<file path="src/rtl/cdb_arbiter.sv">
// Round-robin arbiter for the Common Data Bus: grants at most one execution-unit
// result per cycle and registers it onto the bus the following cycle.
module cdb_arbiter #(
    parameter int N      = 4,
    parameter int TAG_W  = 6,
    parameter int DATA_W = 32,
    localparam int PTR_W = (N > 1) ? $clog2(N) : 1
) (
    input  logic                clk,
    input  logic                rst,
    input  logic [N-1:0]        req,
    input  logic [N*TAG_W-1:0]  req_tag,
    input  logic [N*DATA_W-1:0] req_data,
    input  logic [N-1:0]        req_branch,
    input  logic [N-1:0]        req_branch_taken,
    input  logic [N-1:0]        req_jalr,
    input  logic [N-1:0]        req_store_pc,
    output logic [N-1:0]        grant,
    output logic                cdb_valid,
    output logic [TAG_W-1:0]    cdb_tag,
    output logic [DATA_W-1:0]   cdb_data,
    output logic                cdb_branch,
    output logic                cdb_branch_taken,
    output logic                cdb_jalr,
    output logic                cdb_store_pc,
    output logic [PTR_W-1:0]    rr_ptr
);

    logic [PTR_W-1:0]  rr_ptr_q, rr_ptr_d;
    logic [PTR_W-1:0]  gidx, cand;
    logic              found;
    logic              valid_q, valid_d;
    logic [TAG_W-1:0]  tag_q, tag_d;
    logic [DATA_W-1:0] data_q, data_d;
    logic              br_q, br_d, bt_q, bt_d, jalr_q, jalr_d, spc_q, spc_d;

    // Search starts at rr_ptr and wraps; first requester wins. Reset blocks all grants.
    always_comb begin
        gidx  = '0;
        cand  = '0;
        found = 1'b0;
        for (int k = 0; k < N; k++) begin
            cand = PTR_W'((int'(rr_ptr_q) + k) % N);
            if (!found && !rst && req[cand]) begin
                found = 1'b1;
                gidx  = cand;
            end
        end
        grant = '0;
        if (found) grant[gidx] = 1'b1;
    end

    always_comb begin
        rr_ptr_d = rr_ptr_q;
        valid_d  = 1'b0;
        tag_d    = '0;
        data_d   = '0;
        br_d     = 1'b0;
        bt_d     = 1'b0;
        jalr_d   = 1'b0;
        spc_d    = 1'b0;
        if (found) begin
            rr_ptr_d = (int'(gidx) == N - 1) ? '0 : gidx + 1'b1;
            valid_d  = 1'b1;
            tag_d    = req_tag[int'(gidx)*TAG_W +: TAG_W];
            data_d   = req_data[int'(gidx)*DATA_W +: DATA_W];
            br_d     = req_branch[gidx];
            // Taken is only meaningful for a branch result.
            bt_d     = req_branch[gidx] & req_branch_taken[gidx];
            jalr_d   = req_jalr[gidx];
            spc_d    = req_store_pc[gidx];
        end
    end

    always_ff @(posedge clk) begin
        if (rst) begin
            rr_ptr_q <= '0;
            valid_q  <= 1'b0;
            tag_q    <= '0;
            data_q   <= '0;
            br_q     <= 1'b0;
            bt_q     <= 1'b0;
            jalr_q   <= 1'b0;
            spc_q    <= 1'b0;
        end else begin
            rr_ptr_q <= rr_ptr_d;
            valid_q  <= valid_d;
            tag_q    <= tag_d;
            data_q   <= data_d;
            br_q     <= br_d;
            bt_q     <= bt_d;
            jalr_q   <= jalr_d;
            spc_q    <= spc_d;
        end
    end

    assign rr_ptr           = rr_ptr_q;
    assign cdb_valid        = valid_q;
    assign cdb_tag          = tag_q;
    assign cdb_data         = data_q;
    assign cdb_branch       = br_q;
    assign cdb_branch_taken = bt_q;
    assign cdb_jalr         = jalr_q;
    assign cdb_store_pc     = spc_q;

endmodule

</file>
<file path="config.mk">
export PLATFORM = asap7
export DESIGN_NAME = cdb_arbiter
export DESIGN_NICKNAME = d
export VERILOG_FILES = /design/src/rtl/cdb_arbiter.sv
export SDC_FILE = /design/constraint.sdc
export NUM_CORES = 1
export LEC_CHECK = 0
export BUFFER_PORTS_ARGS = -buffer_cell BUFx2_ASAP7_75t_R
export CAP_MARGIN = 25
export CORE_MARGIN = 1
export CORE_UTILIZATION = 35
export CORNER = TC
export CTS_CLUSTER_SIZE = 10
export DETAILED_ROUTE_END_ITERATION = 16
export GPL_ROUTABILITY_DRIVEN = 0
export PLACE_DENSITY = 0.69
export SETUP_SLACK_MARGIN = 10.0
export SLEW_MARGIN = 25
export SYNTH_ARGS = -nofsm -noshare
export SYNTH_HDL_FRONTEND = slang
export SYNTH_SLANG_ARGS = --single-unit
</file>
<file path="constraint.sdc">
# times in ps, capacitances in fF
create_clock -name clk -period 440 [get_ports clk]
set_input_delay 66 -clock clk [delete_from_list [all_inputs] [get_ports clk]]
set_output_delay 66 -clock clk [all_outputs]
set_load 5 [all_outputs]
</file>
<file path="asap7_excerpts/config.mk">
# From asap7/config.mk (excerpt)
# The design's config.mk overrides what is set with ?=.
export DONT_USE_CELLS          = *x1p*_ASAP7* *xp*_ASAP7*
export DONT_USE_CELLS          += SDF* ICG*
export IO_PLACER_H             ?= M4
export IO_PLACER_V             ?= M5
export MIN_ROUTING_LAYER       ?= M2
export MIN_CLK_ROUTING_LAYER   ?= M4
export MAX_ROUTING_LAYER       ?= M7
</file>
<file path="asap7_excerpts/tech.lef">
# From asap7/lef/asap7_tech_1x_201209.lef (excerpt)
LAYER M2
  TYPE ROUTING ;
  DIRECTION HORIZONTAL ;
  WIDTH 0.018 ;
  PITCH 0.045 0.036 ;
END M2
LAYER M3
  TYPE ROUTING ;
  DIRECTION VERTICAL ;
  PITCH 0.036 ;
  WIDTH 0.018 ;
END M3
LAYER M4
  TYPE ROUTING ;
  DIRECTION HORIZONTAL ;
  PITCH 0.048 ;
  WIDTH 0.024 ;
END M4
LAYER M5
  TYPE ROUTING ;
  DIRECTION VERTICAL ;
  PITCH 0.048 ;
  WIDTH 0.024 ;
END M5
LAYER M6
  TYPE ROUTING ;
  DIRECTION HORIZONTAL ;
  PITCH 0.064 ;
  WIDTH 0.032 ;
END M6
LAYER M7
  TYPE ROUTING ;
  DIRECTION VERTICAL ;
  PITCH 0.064 ;
  WIDTH 0.032 ;
  TYPE ROUTING ;
  DIRECTION VERTICAL ;
END M7
# From asap7/lef/asap7sc7p5t_28_R_1x_220121a.lef (excerpt)
SITE asap7sc7p5t
  CLASS CORE ;
  SIZE 0.054 BY 0.270 ;
END asap7sc7p5t
</file>
<file path="asap7_excerpts/setRC.tcl">
# From asap7/setRC.tcl (excerpt)
# Resistance in kohm and capacitance in fF, per um of wire. Final timing uses extracted values instead.
set_layer_rc -layer M2 -resistance 4.62311E-02 -capacitance 1.84542E-01
set_layer_rc -layer M3 -resistance 3.63251E-02 -capacitance 1.53955E-01
set_layer_rc -layer M4 -resistance 2.03083E-02 -capacitance 1.89434E-01
set_layer_rc -layer M5 -resistance 1.93005E-02 -capacitance 1.71593E-01
set_layer_rc -layer M6 -resistance 1.18619E-02 -capacitance 1.76146E-01
set_layer_rc -layer M7 -resistance 1.25311E-02 -capacitance 1.47030E-01
set_wire_rc -signal -resistance 3.23151E-02 -capacitance 1.73323E-01
set_wire_rc -clock -resistance 5.13971E-02 -capacitance 1.44549E-01
</file>
<file path="asap7_excerpts/cells.lib">
/* Parts of the Liberty data used for synthesis and timing (excerpt, values as in the source).
   Cells: for some kinds of gate, the type with the most total area after synthesis (run 1). It also
   covers part of the worst setup path after layout (run 1). Delay tables are given for some arcs of
   that path. Of an arc's conditions, only those that set its delay on the path are kept. Units and
   nominal conditions, the same in each file, are given once. Everything else is left out. */
/* asap7/lib/NLDM/asap7sc7p5t_AO_RVT_TT_nldm_211120.lib.gz */
library (asap7sc7p5t_AO_RVT_TT_nldm_211120) {
  delay_model : table_lookup;
  capacitive_load_unit (1,ff);
  leakage_power_unit : "1pW";
  time_unit : "1ps";
  voltage_unit : "1V";
  nom_temperature : 25;
  nom_voltage : 0.7;
  operating_conditions (PVT_0P7V_25C) {
    process : 1;
    temperature : 25;
    voltage : 0.7;
  }
  cell (AO21x1_ASAP7_75t_R) {
    area : 0.08748;
    leakage_power () {
      value : 121.333;
    }
    pin (Y) {
      direction : output;
      function : "(A1 * A2) + (B)";
      max_capacitance : 46.08;
    }
    pin (A1) {
      direction : input;
      capacitance : 0.556025;
      rise_capacitance : 0.556025;
      fall_capacitance : 0.547479;
    }
    pin (A2) {
      direction : input;
      capacitance : 0.57002;
      rise_capacitance : 0.57002;
      fall_capacitance : 0.56961;
    }
    pin (B) {
      direction : input;
      capacitance : 0.570737;
      rise_capacitance : 0.56451;
      fall_capacitance : 0.570737;
    }
  }
}
/* asap7/lib/NLDM/asap7sc7p5t_OA_RVT_TT_nldm_211120.lib.gz */
library (asap7sc7p5t_OA_RVT_TT_nldm_211120) {
  lu_table_template (delay_template_7x7_x1) {
    variable_1 : input_net_transition;
    variable_2 : total_output_net_capacitance;
  }
  cell (OA211x2_ASAP7_75t_R) {
    area : 0.11664;
    leakage_power () {
      value : 158.446;
    }
    pin (Y) {
      direction : output;
      function : "(A1 * B * C) + (A2 * B * C)";
      max_capacitance : 92.16;
      timing () {
        related_pin : "C";
        timing_sense : positive_unate;
        timing_type : combinational;
        when : "(A1 * A2 * B)";
        cell_fall (delay_template_7x7_x1) {
          index_1 ("5, 10, 20, 40, 80, 160, 320");
          index_2 ("1.44, 2.88, 5.76, 11.52, 23.04, 46.08, 92.16");
          values ( \
            "37.0058, 41.0607, 47.5157, 58.1901, 77.7215, 115.512, 190.652", \
            "38.6479, 42.7264, 49.1665, 59.8445, 79.4002, 117.215, 192.336", \
            "42.104, 46.1781, 52.5883, 63.3702, 82.926, 120.724, 195.861", \
            "49.774, 53.8421, 60.2916, 71.0875, 90.6308, 128.458, 203.58", \
            "64.0913, 68.2256, 74.6866, 85.4773, 104.973, 142.811, 217.838", \
            "86.499, 91.0953, 98.195, 109.334, 129.061, 166.855, 241.953", \
            "118.42, 123.889, 131.769, 143.737, 163.894, 201.632, 276.585" \
          );
        }
      }
    }
    pin (A1) {
      direction : input;
      capacitance : 0.488092;
      rise_capacitance : 0.483123;
      fall_capacitance : 0.488092;
    }
    pin (A2) {
      direction : input;
      capacitance : 0.516908;
      rise_capacitance : 0.516651;
      fall_capacitance : 0.516908;
    }
    pin (B) {
      direction : input;
      capacitance : 0.393812;
      rise_capacitance : 0.393812;
      fall_capacitance : 0.387549;
    }
    pin (C) {
      direction : input;
      capacitance : 0.404454;
      rise_capacitance : 0.404454;
      fall_capacitance : 0.395856;
    }
  }
}
/* asap7/lib/NLDM/asap7sc7p5t_SEQ_RVT_TT_nldm_220123.lib */
library (asap7sc7p5t_SEQ_RVT_TT_nldm_220123) {
  lu_table_template (delay_template_7x7) {
    variable_1 : input_net_transition;
    variable_2 : total_output_net_capacitance;
  }
  cell (DFFHQNx1_ASAP7_75t_R) {
    area : 0.2916;
    leakage_power () {
      value : 229.737;
    }
    pin (QN) {
      direction : output;
      function : "IQN";
      max_capacitance : 46.08;
    }
    pin (CLK) {
      direction : input;
      capacitance : 0.474736;
      rise_capacitance : 0.474467;
      fall_capacitance : 0.474736;
    }
    pin (D) {
      direction : input;
      capacitance : 0.558822;
      rise_capacitance : 0.558822;
      fall_capacitance : 0.555706;
    }
    ff (IQN,IQNN) {
      clocked_on : "CLK";
      next_state : "!D";
    }
  }
  cell (DFFHQNx2_ASAP7_75t_R) {
    area : 0.30618;
    pin (QN) {
      direction : output;
      function : "IQN";
      max_capacitance : 92.16;
      timing () {
        related_pin : "CLK";
        timing_sense : non_unate;
        timing_type : rising_edge;
        cell_rise (delay_template_7x7) {
          index_1 ("5, 10, 20, 40, 80, 160, 320");
          index_2 ("1.44, 2.88, 5.76, 11.52, 23.04, 46.08, 92.16");
          values ( \
            "54.122, 59.7977, 68.7304, 83.0843, 107.644, 153.85, 244.986", \
            "55.8866, 61.5686, 70.4949, 84.8516, 109.411, 155.613, 246.751", \
            "59.1158, 64.8046, 73.7333, 88.09, 112.649, 158.848, 249.989", \
            "64.5483, 70.2242, 79.159, 93.5136, 118.073, 164.279, 255.417", \
            "72.0655, 77.7574, 86.6916, 101.045, 125.598, 171.812, 262.94", \
            "82.2183, 87.9174, 96.8576, 111.216, 135.762, 181.984, 273.118", \
            "95.6034, 101.281, 110.219, 124.579, 149.152, 195.349, 286.593" \
          );
        }
      }
    }
    pin (CLK) {
      direction : input;
      capacitance : 0.474859;
      rise_capacitance : 0.474859;
      fall_capacitance : 0.474516;
    }
    pin (D) {
      direction : input;
      capacitance : 0.559029;
      rise_capacitance : 0.559029;
      fall_capacitance : 0.555874;
    }
    ff (IQN,IQNN) {
      clocked_on : "CLK";
      next_state : "!D";
    }
  }
}
/* asap7/lib/NLDM/asap7sc7p5t_SIMPLE_RVT_TT_nldm_211120.lib.gz */
library (asap7sc7p5t_SIMPLE_RVT_TT_nldm_211120) {
  lu_table_template (delay_template_7x7_x1) {
    variable_1 : input_net_transition;
    variable_2 : total_output_net_capacitance;
  }
  cell (AND3x1_ASAP7_75t_R) {
    area : 0.08748;
    leakage_power () {
      value : 100.76;
    }
    pin (Y) {
      direction : output;
      function : "(A * B * C)";
      max_capacitance : 46.08;
    }
    pin (A) {
      direction : input;
      capacitance : 0.589755;
      rise_capacitance : 0.589102;
      fall_capacitance : 0.589755;
    }
    pin (B) {
      direction : input;
      capacitance : 0.553015;
      rise_capacitance : 0.553015;
      fall_capacitance : 0.541101;
    }
    pin (C) {
      direction : input;
      capacitance : 0.55229;
      rise_capacitance : 0.55229;
      fall_capacitance : 0.539277;
    }
  }
  cell (OR3x1_ASAP7_75t_R) {
    area : 0.08748;
    leakage_power () {
      value : 98.7865;
    }
    pin (Y) {
      direction : output;
      function : "(A) + (B) + (C)";
      max_capacitance : 46.08;
    }
    pin (A) {
      direction : input;
      capacitance : 0.591509;
      rise_capacitance : 0.591509;
      fall_capacitance : 0.589412;
    }
    pin (B) {
      direction : input;
      capacitance : 0.553062;
      rise_capacitance : 0.541743;
      fall_capacitance : 0.553062;
    }
    pin (C) {
      direction : input;
      capacitance : 0.553348;
      rise_capacitance : 0.540973;
      fall_capacitance : 0.553348;
    }
  }
  cell (OR3x2_ASAP7_75t_R) {
    area : 0.10206;
    pin (Y) {
      direction : output;
      function : "(A) + (B) + (C)";
      max_capacitance : 92.16;
      timing () {
        related_pin : "B";
        timing_sense : positive_unate;
        timing_type : combinational;
        cell_fall (delay_template_7x7_x1) {
          index_1 ("5, 10, 20, 40, 80, 160, 320");
          index_2 ("1.44, 2.88, 5.76, 11.52, 23.04, 46.08, 92.16");
          values ( \
            "34.2486, 38.3978, 45.0231, 56.0311, 75.8, 113.653, 188.683", \
            "35.4206, 39.5707, 46.188, 57.2336, 76.9991, 114.833, 189.881", \
            "37.7936, 41.9452, 48.5763, 59.6367, 79.4103, 117.25, 192.278", \
            "42.6835, 46.7935, 53.415, 64.4207, 84.1853, 122.031, 197.049", \
            "50.7643, 55.0868, 61.9103, 73.1987, 93.076, 130.97, 205.968", \
            "62.7933, 67.4338, 74.4996, 86.0082, 106.103, 144.356, 219.366", \
            "81.022, 86.0002, 93.5803, 105.477, 125.958, 164.139, 239.452" \
          );
        }
      }
    }
    pin (A) {
      direction : input;
      capacitance : 0.59146;
      rise_capacitance : 0.59146;
      fall_capacitance : 0.590717;
    }
    pin (B) {
      direction : input;
      capacitance : 0.551112;
      rise_capacitance : 0.539741;
      fall_capacitance : 0.551112;
    }
    pin (C) {
      direction : input;
      capacitance : 0.58047;
      rise_capacitance : 0.568895;
      fall_capacitance : 0.58047;
    }
  }
}
</file>
Use of the excerpt's cells after synthesis (run 1)

Cells by type:

| cell type                     | number | area of all instances (µm²) |
|---|---|---|
| DFFHQNx1                      | 45     | 13.122 |
| AND3x1                        | 86     | 7.523 |
| OA211x2                       | 46     | 5.365 |
| AO21x1                        | 46     | 4.024 |
| OR3x1                         | 42     | 3.674 |
| OR3x2                         | 1      | 0.102 |
| types not in the excerpt (24) | 173    | 14.813 |
| all cells                     | 439    | 48.624 |

Slew, load and delay along the final worst setup path (run 1)

Extracted parasitics: loads include the wires, and delays are computed at the effective capacitance, not at the whole load.

Path type: flip-flop to output port
Clock arrival at the launching flip-flop: 56.9 ps

Arcs:

| cell type | pins      | transitions  | wire delay to the input (ps) | input slew (ps) | output load (fF) | arc delay (ps) |
|---|---|---|---|---|---|---|
| DFFHQNx2  | CLK to QN | rise to rise | 0.0                          | 25.6            | 6.92             | 77.9 |
| BUFx6f    | A to Y    | rise to rise | 0.6                          | 47.5            | 6.61             | 29.0 |
| NAND2x2   | A to Y    | rise to fall | 0.5                          | 15.3            | 1.19             | 9.3 |
| OA211x2   | C to Y    | fall to fall | 0.1                          | 10.7            | 1.22             | 38.3 |
| OR3x2     | B to Y    | fall to fall | 0.1                          | 14.5            | 2.32             | 38.9 |
| OA31x2    | B1 to Y   | fall to fall | 0.1                          | 17.8            | 1.93             | 32.4 |
| OA22x2    | A2 to Y   | fall to fall | 0.2                          | 15.4            | 5.79             | 37.0 |
| AND2x4    | B to Y    | fall to fall | 0.8                          | 27.8            | 2.14             | 25.2 |
| BUFx6f    | A to Y    | fall to fall | 0.3                          | 9.0             | 5.27             | 18.9 |

Data arrival time: 367.0 ps
Required time: 374.0 ps
Path slack: 7.0 ps

==> load_flow_metrics.sql, run 1 <==
INSERT INTO impl_metrics (metric_group, metric, value, unit) VALUES
('worst_setup_path', 'critPathKind', 'flop to output port', ''),
('cells_and_area', 'areaGrowthSynthToFinish', '37.4', '%'),
('yosys', 'ys_seq_elements', '45', ''),
('worst_setup_path', 'ff2ff_path_depth', '9', ''),
('yosys', 'post_synth_most_frequent_cells', 'AND3x1_ASAP7_75t_R (86), INVx1_ASAP7_75t_R (50), AO21x1_ASAP7_75t_R (46), OA211x2_ASAP7_75t_R (46)', ''),
('sta', 'final.period_utilization', '0.984', ''),
('yosys', 'syn_inst', '439', ''),
('worst_setup_path', 'startpoint_type', 'flop', ''),
('yosys', 'seq_area_frac_synth', '0.270', ''),
('yosys', 'ys_dominant_reg_cell', 'DFFHQNx1_ASAP7_75t_R', ''),
('worst_setup_path', 'crit_path_max_fanout', '7', ''),
('yosys', 'synthDominantCellAreaShare', '0.270', ''),
('drt', 'ant_nets', '0', ''),
('cells_and_area', 'area_of_the_multi_input_gates', '29.3', 'sq um'),
('sta', 'slew_headroom', '0.652', ''),
('worst_hold_path', 'holdCritPathClass', 'input pin to flop', ''),
('worst_setup_path', 'worst_r2r_startpoint', 'rr_ptr[0]', ''),
('cells_and_area', 'antenna_cells_inserted', '0', ''),
('floorplanning', 'chipHeight', '13.8', 'um'),
('power_and_ir_drop', 'cellPowerDensity', '18000', 'mW/mm^2'),
('sta', 'finalHoldViolations', '0', ''),
('yosys', 'average_cell_area_after_synthesis', '0.111', 'sq um'),
('status', 'outcome', 'completed', ''),
('worst_setup_path', 'rrSetupSlack', '62', 'ps'),
('drt', 'avgViaCountPerCell', '6.97', ''),
('drt', 'dr_total_vias', '5071', ''),
('floorplanning', 'die_x', '13.8', 'um'),
('floorplanning', 'floorplan.rows', '43', ''),
('sta', 'timing.fmax', '2310', 'MHz'),
('cts', 'tritoncts', 'done', ''),
('worst_hold_path', 'min_path_cells', '3', ''),
('worst_hold_path', 'worstHoldStart', 'req_data[112]', ''),
('sta', 'clock_skew', '3.54', 'ps'),
('power_and_ir_drop', 'vdd.ir_drop.worst', '6590', 'uV'),
('yosys', 'synth.largest_area_cell', 'DFFHQNx1_ASAP7_75t_R', ''),
('cells_and_area', 'final-seq-area', '13.2', 'sq um'),
('cells_and_area', 'layout-drive-gt1-share', '0.570', ''),
('place', 'port-buffer-count', '222', ''),
('grt', 'grtUsageTotal', '0.0934', ''),
('power_and_ir_drop', 'power.switching', '493', 'uW'),
('cts', 'clk_pin_slew', '29', 'ps'),
('drt', 'route.final.wire_length', '1530', 'um'),
('cells_and_area', 'design.final.nets', '815', ''),
('worst_setup_path', 'critPathRequiredTime', '374', 'ps'),
('floorplanning', 'floorplan_die_area', '190', 'sq um'),
('grt', 'grt_pass1_vias', '4894', ''),
('power_and_ir_drop', 'power_frac_clock', '0.068', ''),
('sta', 'grt_setup_unrepaired', 'true', ''),
('flow_run', 'cap_violations', '0', ''),
('power_and_ir_drop', 'switching_share', '0.410', ''),
('place', 'place_hpwl', '1150', 'um'),
('worst_setup_path', 'cp-end-kind', 'output port', ''),
('place', 'placed_cell_area', '64.6', 'sq um'),
('cts', 'cts_num_sinks', '45', ''),
('power_and_ir_drop', 'power.static_leakage', '0.0585', 'uW'),
('yosys', 'synth_area_leaders', 'DFFHQNx1_ASAP7_75t_R (27%), AND3x1_ASAP7_75t_R (15%), OA211x2_ASAP7_75t_R (11%)', ''),
('yosys', 'mappedNetlistArea', '48.6', 'sq um'),
('grt', 'global_route.overflow_total', '0', ''),
('power_and_ir_drop', 'total_power', '1200', 'uW'),
('drt', 'detail_route.wl_per_cell', '2.10', 'um'),
('sta', 'finalSetupViolations', '0', ''),
('power_and_ir_drop', 'seq_power_share', '0.223', ''),
('sta', 'final.min_clock_period', '433', 'ps'),
('yosys', 'synth.distinct_cells', '30', ''),
('grt', 'grt_first_pass_wirelength', '2310', 'um'),
('floorplanning', 'top_level_ports', '223', ''),
('drt', 'detailedRoute.firstIterationViolations', '111', ''),
('yosys', 'synth.most_common_cell', 'AND3x1_ASAP7_75t_R', ''),
('yosys', 'async_reset_ff_frac', '0', ''),
('sta', 'timing_worst_slew_pin_value', '111', 'ps'),
('cells_and_area', 'fill_cells', '741', '');
cell usage in the layout, fill, tap and decap left out, drive strengths merged, types with 2 or more instances in the layout:
cell type,n
AND3,86
OA211,46
OR2,2
OR3,43
AOI21,2
AND4,2
AND2,5
NOR2,2
OAI21,2
NAND2,4
OA21,45
DFFHQN,45
AO21,46
AO22,2
BUF,251
INV,51
metrics by stage:
| step | cells | util | hold WS [ps] | setup slack (ps) |
|---|---|---|---|---|
| floorplan | 439 | - | 94.9 | 43.2 |
| global placement | 713 | 0.475 | 112 | 49.8 |
| detailed placement | 713 | 0.475 | 113 | 42.5 |
| CTS | 726 | 0.488 | 54.3 | 2.41 |
| global route | 728 | 0.491 | 52.7 | -1.89 |
| finish | 728 | 0.491 | 54.1 | 6.98 |
flip-flops by register name, indices dropped and copies added (netlist names):
register,count
cdb_branch_taken,1
cdb_tag,6
cdb_valid,1
cdb_branch,1
cdb_store_pc,1
cdb_data,32
rr_ptr,2
cdb_jalr,1
cell type report:
| class | count | area share |
|---|---|---|
| timing repair buffer | 243 | 0.278 |
| inverter | 51 | 0.0340 |
| sequential | 45 | 0.197 |
| multi-input combinational | 295 | 0.438 |
| tap | 86 | 0.0375 |
| clock buffer | 8 | 0.0148 |
cells by family after synthesis:
| family | share of synthesized area |
|---|---|
| flops | 0.270 |
| buf+inv | 0.133 |
| compound gates | 0.323 |
| simple gates | 0.267 |
| xor+xnor | 0.00690 |
how the worst max path moves through the flow:
| stage | slack (ps) | to | cells past startpoint | from |
|---|---|---|---|---|
| 2_1_floorplan | 43 | grant[0] | 9 | rr_ptr[0] |
| 3_3_place_gp | 50 | cdb_branch_taken | 9 | rr_ptr[0] |
| 3_5_place_dp | 42 | cdb_branch_taken | 9 | rr_ptr[0] |
| 4_1_cts | 2 | grant[0] | 8 | rr_ptr[0] |
| 5_1_grt | -2 | grant[2] | 8 | rr_ptr[0] |
| 6_report | 7 | grant[2] | 8 | rr_ptr[0] |
layer usage:
metal	routed length [um]	global-route usage	vias to the layer above
M7	0	0	-
M6	0	0	0
M5	172	0.0638	0
M4	163	0.0278	156
M3	697	0.183	419
M2	497	0.184	2541
M1	-	-	1955
worst max-delay path, cell delays in order (launching register included):
cell	delay, ps
DFFHQNx2_ASAP7_75t_R	78
BUFx6f_ASAP7_75t_R	29
NAND2x2_ASAP7_75t_R	9
OA211x2_ASAP7_75t_R	38
OR3x2_ASAP7_75t_R	39
OA31x2_ASAP7_75t_R	32
OA22x2_ASAP7_75t_R	37
AND2x4_ASAP7_75t_R	25
BUFx6f_ASAP7_75t_R	19
power groups by stage:
| stage | Combinational, uW | Clock (uW) | Sequential (uW) |
|---|---|---|---|
| after floorplan | 714 | 0 | 270 |
| after global placement | 814 | 0 | 275 |
| after detailed placement | 822 | 0 | 275 |
| after CTS | 846 | 82.6 | 268 |
| after global routing | 889 | 86.1 | 270 |
| final | 853 | 81.4 | 268 |
what timing repair did:
action | 4_1_cts | 5_1_grt
resized for setup | 14 | 5
pin swaps | 4 | 5
setup endpoints to repair | 4 | 4
setup buffers | 5 | 2
No activity file was read; power rests on OpenSTA's default activity.
==> run 2, diff against run 1 <==
CORE_UTILIZATION = 31   (was 35)
PLACE_DENSITY = 0.63   (was 0.69)
REMOVE_ABC_BUFFERS = 1   (was default)
==> run 2 against run 1 <==
Net effect:
- worst hold slack better by 0.52 ps
- highest routed layer unchanged
- clock power down 16%
- first-iteration DRC count decreased by 11%
- core utilization is 5.9 points lower
- sequential power about the same
- largest cell class unchanged
- critical path type unchanged
- cell count increased by 1.4%
- combinational power rose by 1%
- register-to-register slack got worse by 15 ps
- critical path depth is the same
- wire length increased by 4.2%
==> load_flow_metrics.sql, run 2 (synthesis gave the netlist of run 1 again) <==
INSERT INTO impl_metrics (metric_group, metric, value, unit) VALUES
('cells_and_area', 'areaGrowthSynthToFinish', '37.6', '%'),
('cts', 'cts-root-to-sink-buffers', '2', ''),
('grt', 'grtUsageTotal', '0.0885', ''),
('place', 'post-place-ws', '40.0', 'ps'),
('worst_setup_path', 'startpoint_type', 'flop', ''),
('place', 'port-buffer-count', '222', ''),
('worst_hold_path', 'holdCritPathClass', 'input pin to flop', ''),
('cells_and_area', 'most-common-layout-cells', 'BUFx2_ASAP7_75t_R (219), AND3x1_ASAP7_75t_R (86), INVx1_ASAP7_75t_R (50)', ''),
('sta', 'clock_skew', '3.47', 'ps'),
('worst_setup_path', 'crit_path_max_fanout', '7', ''),
('cells_and_area', 'design.final.nets', '819', ''),
('drt', 'drt_pass1_iterations', '4', ''),
('sta', 'maxSlewViolCount', '0', ''),
('power_and_ir_drop', 'cellPowerDensity', '17900', 'mW/mm^2'),
('place', 'place.detailed.instances', '721', ''),
('power_and_ir_drop', 'power.static_leakage', '0.0580', 'uW'),
('power_and_ir_drop', 'share_of_total_power_in_combinational_logic', '0.720', ''),
('sta', 'grt_setup_unrepaired', 'true', ''),
('drt', 'm4_wirelength', '183', 'um'),
('power_and_ir_drop', 'vdd.ir_drop.worst', '4880', 'uV'),
('floorplanning', 'floorplan.initialDensity', '0.314', ''),
('worst_setup_path', 'critical_path_arrival', '365', 'ps'),
('flow_run', 'cap_violations', '0', ''),
('drt', 'post-route-drc-count', '0', ''),
('cells_and_area', 'instances_no_fill', '738', ''),
('drt', 'route.final.wire_length', '1590', 'um'),
('sta', 'timing.fmax', '2320', 'MHz'),
('grt', 'largest_net_degree_at_the_start_of_global_routing', '65', ''),
('drt', 'ant_nets', '0', ''),
('place', 'place_hpwl', '1190', 'um'),
('power_and_ir_drop', 'switching_share', '0.417', ''),
('sta', 'timing_worst_slew_pin_value', '147', 'ps'),
('power_and_ir_drop', 'cellInternalPower', '699', 'uW'),
('cells_and_area', 'layout-drive-gt1-share', '0.574', ''),
('status', 'outcome', 'completed', ''),
('grt', 'grt_first_pass_wirelength', '2390', 'um'),
('grt', 'global_route.overflow_total', '0', ''),
('cells_and_area', 'area_of_the_multi_input_gates', '29.3', 'sq um'),
('worst_setup_path', 'critPathRequiredTime', '374', 'ps'),
('cells_and_area', 'fill_cells', '837', ''),
('power_and_ir_drop', 'power_frac_clock', '0.057', ''),
('sta', 'finalHoldViolations', '0', ''),
('drt', 'avgViaCountPerCell', '6.84', ''),
('drt', 'route.layer.m2.wl', '546', 'um'),
('grt', 'grt_pass1_vias', '5054', ''),
('cts', 'cts_made_buffers', '5', ''),
('cells_and_area', 'leading_cell_type_in_the_layout_fill_and_taps_excluded', 'BUFx2_ASAP7_75t_R', ''),
('power_and_ir_drop', 'power.switching', '499', 'uW'),
('cts', 'clk_pin_slew', '26', 'ps'),
('drt', 'detail_route.wl_per_cell', '2.16', 'um'),
('cells_and_area', 'final-seq-area', '13.2', 'sq um'),
('sta', 'finalSetupViolations', '0', ''),
('sta', 'slew_headroom', '0.539', ''),
('drt', 'wl_m3', '709', 'um'),
('cells_and_area', 'largest_reg_flops', '32', ''),
('cts', 'tritoncts', 'done', ''),
('cts', 'clock_latency', '58', 'ps'),
('worst_setup_path', 'cp-end-kind', 'output port', ''),
('sta', 'finalWorstSetupSlack', '8.70', 'ps'),
('sta', 'final.hold.worst_slack', '54.6', 'ps'),
('power_and_ir_drop', 'seq_power_share', '0.223', ''),
('cells_and_area', 'antenna_cells_inserted', '0', ''),
('floorplanning', 'floorplan.rows', '46', ''),
('cts', 'cts_num_sinks', '45', ''),
('floorplanning', 'floorplan_die_area', '211', 'sq um'),
('drt', 'detailedRoute.firstIterationViolations', '99', ''),
('cts', 'clockRootBuffer', 'BUFx4_ASAP7_75t_R', ''),
('power_and_ir_drop', 'total_power', '1200', 'uW'),
('floorplanning', 'die_x', '14.5', 'um'),
('floorplanning', 'top_level_ports', '223', ''),
('sta', 'final.min_clock_period', '431', 'ps'),
('worst_setup_path', 'critPathKind', 'flop to output port', ''),
('floorplanning', 'chipHeight', '14.5', 'um'),
('floorplanning', 'core', '155', 'sq um'),
('sta', 'final.period_utilization', '0.980', ''),
('drt', 'dr_total_vias', '5051', ''),
('cts', 'cts.htree.levels', '2', '');
-- run 2: final timing paths --
path / start / end / slack [ps] / cells past startpoint
setup / recovery: rr_ptr[0] / grant[0] / 9 / 8
hold / removal: rst / rr_ptr[1] / 55 / 3
hold reg to reg: rr_ptr[1] / rr_ptr[1] / 114 / 3
setup reg to reg: rr_ptr[0] / cdb_store_pc / 47 / 10
-- run 2: final cells by class --
class                   count  share of cell area
clock buffers               7              0.0105
clock inverters             1             0.00109
inverters                  51              0.0340
multi-input cells         295               0.438
flip-flops and latches     45               0.197
well taps                  92              0.0401
repair buffers            247               0.280
-- run 2: metrics by stage --
step           TNS (ps)  cell area (sq um)  utilization
3_5_place_dp          0               64.8        0.418
5_1_grt           -1.35               66.9        0.432
3_3_place_gp          0               64.8        0.418
2_1_floorplan    -10407               44.4            -
4_1_cts               0               66.2        0.428
6_report              0               66.9        0.432
-- run 2: critical path, cell delays in order (launching register included) --
cell and delay, ps:
DFFHQNx2_ASAP7_75t_R 79, BUFx6f_ASAP7_75t_R 31, AND2x2_ASAP7_75t_R 23, AO21x2_ASAP7_75t_R 28, AO22x2_ASAP7_75t_R 32, AOI21x1_ASAP7_75t_R 17, OA22x2_ASAP7_75t_R 35, AND4x1_ASAP7_75t_R 34
BUFx3_ASAP7_75t_R 25
-- run 2: what timing repair did --
action                     CTS  global route
hold buffers                 0             0
setup endpoints to repair    4             4
pin swaps                    3             5
setup buffers                5             4
resized for setup           10             9
-- run 2: routing by layer --
metal	vias to the layer above	part of all wire	track usage
M1	1962	-	-
M7	-	0	0
M6	0	0	0
M3	408	0.44	0.171
M2	2540	0.34	0.181
M5	0	0.097	0.0487
M4	141	0.11	0.0327
-- run 2: power by group through the flow --
stage	Sequential [uW]	Combinational, uW	Clock (uW)
3_5_place_dp	275	830	0
5_1_grt	270	904	72.8
2_1_floorplan	275	644	0
6_report	267	863	68.0
3_3_place_gp	275	823	0
4_1_cts	267	851	69.9
==> run 3, diff against run 2 <==
clock period = 489 ps   (was 440 ps; I/O delays follow)
==> run 3 against run 2 <==
Net effect:
- clock skew fell by 0.59 ps
- non-clock buffer count fell by 10
- total power fell by 11%
- die area did not move
- largest cell class unchanged
- largest power group unchanged
- sequential power fell by 9.7%
- first-iteration DRC count rose by 40%
- highest routed layer unchanged
==> load_flow_metrics.sql, run 3 (synthesis gave the netlist of run 1 again) <==
INSERT INTO impl_metrics (metric_group, metric, value, unit) VALUES
('status', 'outcome', 'completed', ''),
('worst_setup_path', 'ff2ff_path_depth', '9', ''),
('sta', 'timing.fmax', '2150', 'MHz'),
('grt', 'grt_first_pass_wirelength', '2310', 'um'),
('cts', 'clk_pin_slew', '27', 'ps'),
('sta', 'slew_headroom', '0.602', ''),
('worst_setup_path', 'critPathBufInv', '2', ''),
('sta', 'finalWorstSetupSlack', '24.6', 'ps'),
('power_and_ir_drop', 'vdd.ir_drop.worst', '3270', 'uV'),
('drt', 'detail_route.wl_per_cell', '2.15', 'um'),
('cts', 'cts-root-to-sink-buffers', '2', ''),
('sta', 'final.hold.worst_slack', '61.9', 'ps'),
('worst_hold_path', 'worstHoldStart', 'req_tag[22]', ''),
('drt', 'avgViaCountPerCell', '6.75', ''),
('sta', 'final.min_clock_period', '464', 'ps'),
('worst_hold_path', 'min_path_cells', '3', ''),
('cells_and_area', 'largest_reg_flops', '32', ''),
('power_and_ir_drop', 'share_of_total_power_in_combinational_logic', '0.699', ''),
('cts', 'cts_made_buffers', '5', ''),
('floorplanning', 'die_x', '14.5', 'um'),
('sta', 'timing_worst_slew_pin_value', '127', 'ps'),
('worst_setup_path', 'rrSetupSlack', '106', 'ps'),
('floorplanning', 'top_level_ports', '223', ''),
('cells_and_area', 'most-common-layout-cells', 'BUFx2_ASAP7_75t_R (222), AND3x1_ASAP7_75t_R (86), INVx1_ASAP7_75t_R (50)', ''),
('power_and_ir_drop', 'power.switching', '439', 'uW'),
('worst_setup_path', 'r2r_end', 'cdb_branch_taken', ''),
('sta', 'finalSetupViolations', '0', ''),
('cells_and_area', 'areaGrowthSynthToFinish', '35.3', '%'),
('worst_setup_path', 'critPathKind', 'flop to output port', ''),
('drt', 'dr_total_vias', '4906', ''),
('sta', 'finalHoldViolations', '0', ''),
('cts', 'cts.htree.levels', '2', ''),
('cts', 'clock_latency', '57', 'ps'),
('sta', 'clock_skew', '2.88', 'ps'),
('sta', 'grt_setup_unrepaired', 'false', ''),
('grt', 'largest_net_degree_at_the_start_of_global_routing', '86', ''),
('floorplanning', 'core', '155', 'sq um'),
('floorplanning', 'floorplan_die_area', '211', 'sq um'),
('cts', 'tritoncts', 'done', ''),
('cells_and_area', 'leading_cell_type_in_the_layout_fill_and_taps_excluded', 'BUFx2_ASAP7_75t_R', ''),
('worst_setup_path', 'slowest_stage', 'DFFHQNx2_ASAP7_75t_R', ''),
('cts', 'cts_num_sinks', '45', ''),
('power_and_ir_drop', 'seq_power_share', '0.227', ''),
('cts', 'cts_hold_repair.buffers', '0', ''),
('worst_setup_path', 'worst_r2r_startpoint', 'rr_ptr[0]', ''),
('power_and_ir_drop', 'switching_share', '0.414', ''),
('power_and_ir_drop', 'total_power', '1060', 'uW'),
('cells_and_area', 'layout-drive-gt1-share', '0.557', ''),
('worst_setup_path', 'critPathRequiredTime', '416', 'ps'),
('drt', 'route.final.wire_length', '1560', 'um'),
('power_and_ir_drop', 'cellInternalPower', '622', 'uW'),
('worst_setup_path', 'critical_path_arrival', '391', 'ps'),
('place', 'port-buffer-count', '222', ''),
('cells_and_area', 'antenna_cells_inserted', '0', ''),
('floorplanning', 'floorplan.rows', '46', ''),
('worst_setup_path', 'critical_path.cell_chain', 'XOR2x2, OA211x2, OR2x2, NAND3x2, BUFx4, AND4x1, BUFx2', ''),
('drt', 'post-route-drc-count', '0', ''),
('place', 'place_hpwl', '1160', 'um'),
('cells_and_area', 'fill_cells', '848', ''),
('place', 'post-place-ws', '88.4', 'ps'),
('drt', 'drt_pass1_iterations', '4', ''),
('cts', 'clockRootBuffer', 'BUFx4_ASAP7_75t_R', ''),
('sta', 'setup_total_negative_slack', '0', 'ps'),
('grt', 'grt_pass1_vias', '4973', ''),
('sta', 'maxSlewViolCount', '0', ''),
('worst_setup_path', 'startpoint_type', 'flop', ''),
('cells_and_area', 'design.final.nets', '809', ''),
('floorplanning', 'chipHeight', '14.5', 'um'),
('sta', 'final.period_utilization', '0.950', ''),
('worst_hold_path', 'holdPathEnd', 'cdb_tag[4]', ''),
('power_and_ir_drop', 'power.static_leakage', '0.0561', 'uW'),
('worst_setup_path', 'worst_path_dominant_cell_family', 'simple AND/OR/NAND/NOR gates', ''),
('worst_setup_path', 'critical-path-max-stage-delay', '82', 'ps'),
('grt', 'global_route.overflow_total', '0', ''),
('power_and_ir_drop', 'cellPowerDensity', '16100', 'mW/mm^2'),
('worst_hold_path', 'holdCritPathClass', 'input pin to flop', ''),
('grt', 'grtUsageTotal', '0.0864', ''),
('floorplanning', 'floorplan.initialDensity', '0.314', ''),
('power_and_ir_drop', 'power_frac_clock', '0.074', ''),
('flow_run', 'cap_violations', '0', ''),
('drt', 'detailedRoute.firstIterationViolations', '139', ''),
('worst_setup_path', 'crit_path_max_fanout', '35', ''),
('drt', 'ant_nets', '0', ''),
('worst_setup_path', 'cp-end-kind', 'output port', '');
==> run 3: timing repair <==
item	in CTS	in global routing
resized for setup	0	3
setup buffers	0	1
endpoints found under the setup margin	0	1
==> run 3: metal layers <==
layer | track usage | vias to the layer above | wire (um)
M1 | - | 1941 | -
M2 | 0.179 | 2473 | 549
M3 | 0.167 | 348 | 699
M4 | 0.0332 | 144 | 174
M5 | 0.0437 | 0 | 139
M6 | 0 | 0 | 0
M7 | 0 | - | 0
==> run 3: layout make-up <==
class,count,area [sq um],area share
Multi-Input combinational cell,295,29.0,0.441
Timing Repair Buffer,237,17.6,0.267
Inverter,51,2.27,0.0346
Sequential cell,45,13.2,0.200
Clock buffer,7,1.06,0.0162
Tap cell,92,2.68,0.0408
==> run 3: tightest hold or removal path: stages <==
cell and delay, ps:
BUFx2_ASAP7_75t_R 15, AO21x1_ASAP7_75t_R 19, OA211x2_ASAP7_75t_R 30
==> run 3: power groups by stage <==
stage                     clock network (uW)  registers [uW]  logic (uW)
final                                   78.6             241         742
after global routing                    83.0             243         777
after CTS                               80.1             242         745
after detailed placement                   0             248         744
after global placement                     0             247         737
after floorplan                            0             247         580
==> run 3: worst max path at each step <==
| stage | from | endpoint | slack, ps | cells after the start |
|---|---|---|---|---|
| after CTS | rr_ptr[1] | grant[0] | 21 | 7 |
| after floorplan | rr_ptr[0] | grant[2] | -223 | 6 |
| after detailed placement | rr_ptr[1] | grant[0] | 88 | 7 |
| after global placement | rr_ptr[1] | grant[0] | 92 | 7 |
| after global routing | rr_ptr[0] | grant[0] | 11 | 7 |
| final | rr_ptr[0] | grant[0] | 25 | 7 |
==> run 3: stage by stage <==
stage                     area, sq um  std cells   util
after global routing             65.8        727  0.425
after detailed placement         64.6        719  0.417
after floorplan                  44.4        391      -
final                            65.8        727  0.425
after CTS                        65.6        726  0.424
after global placement           64.6        719  0.417
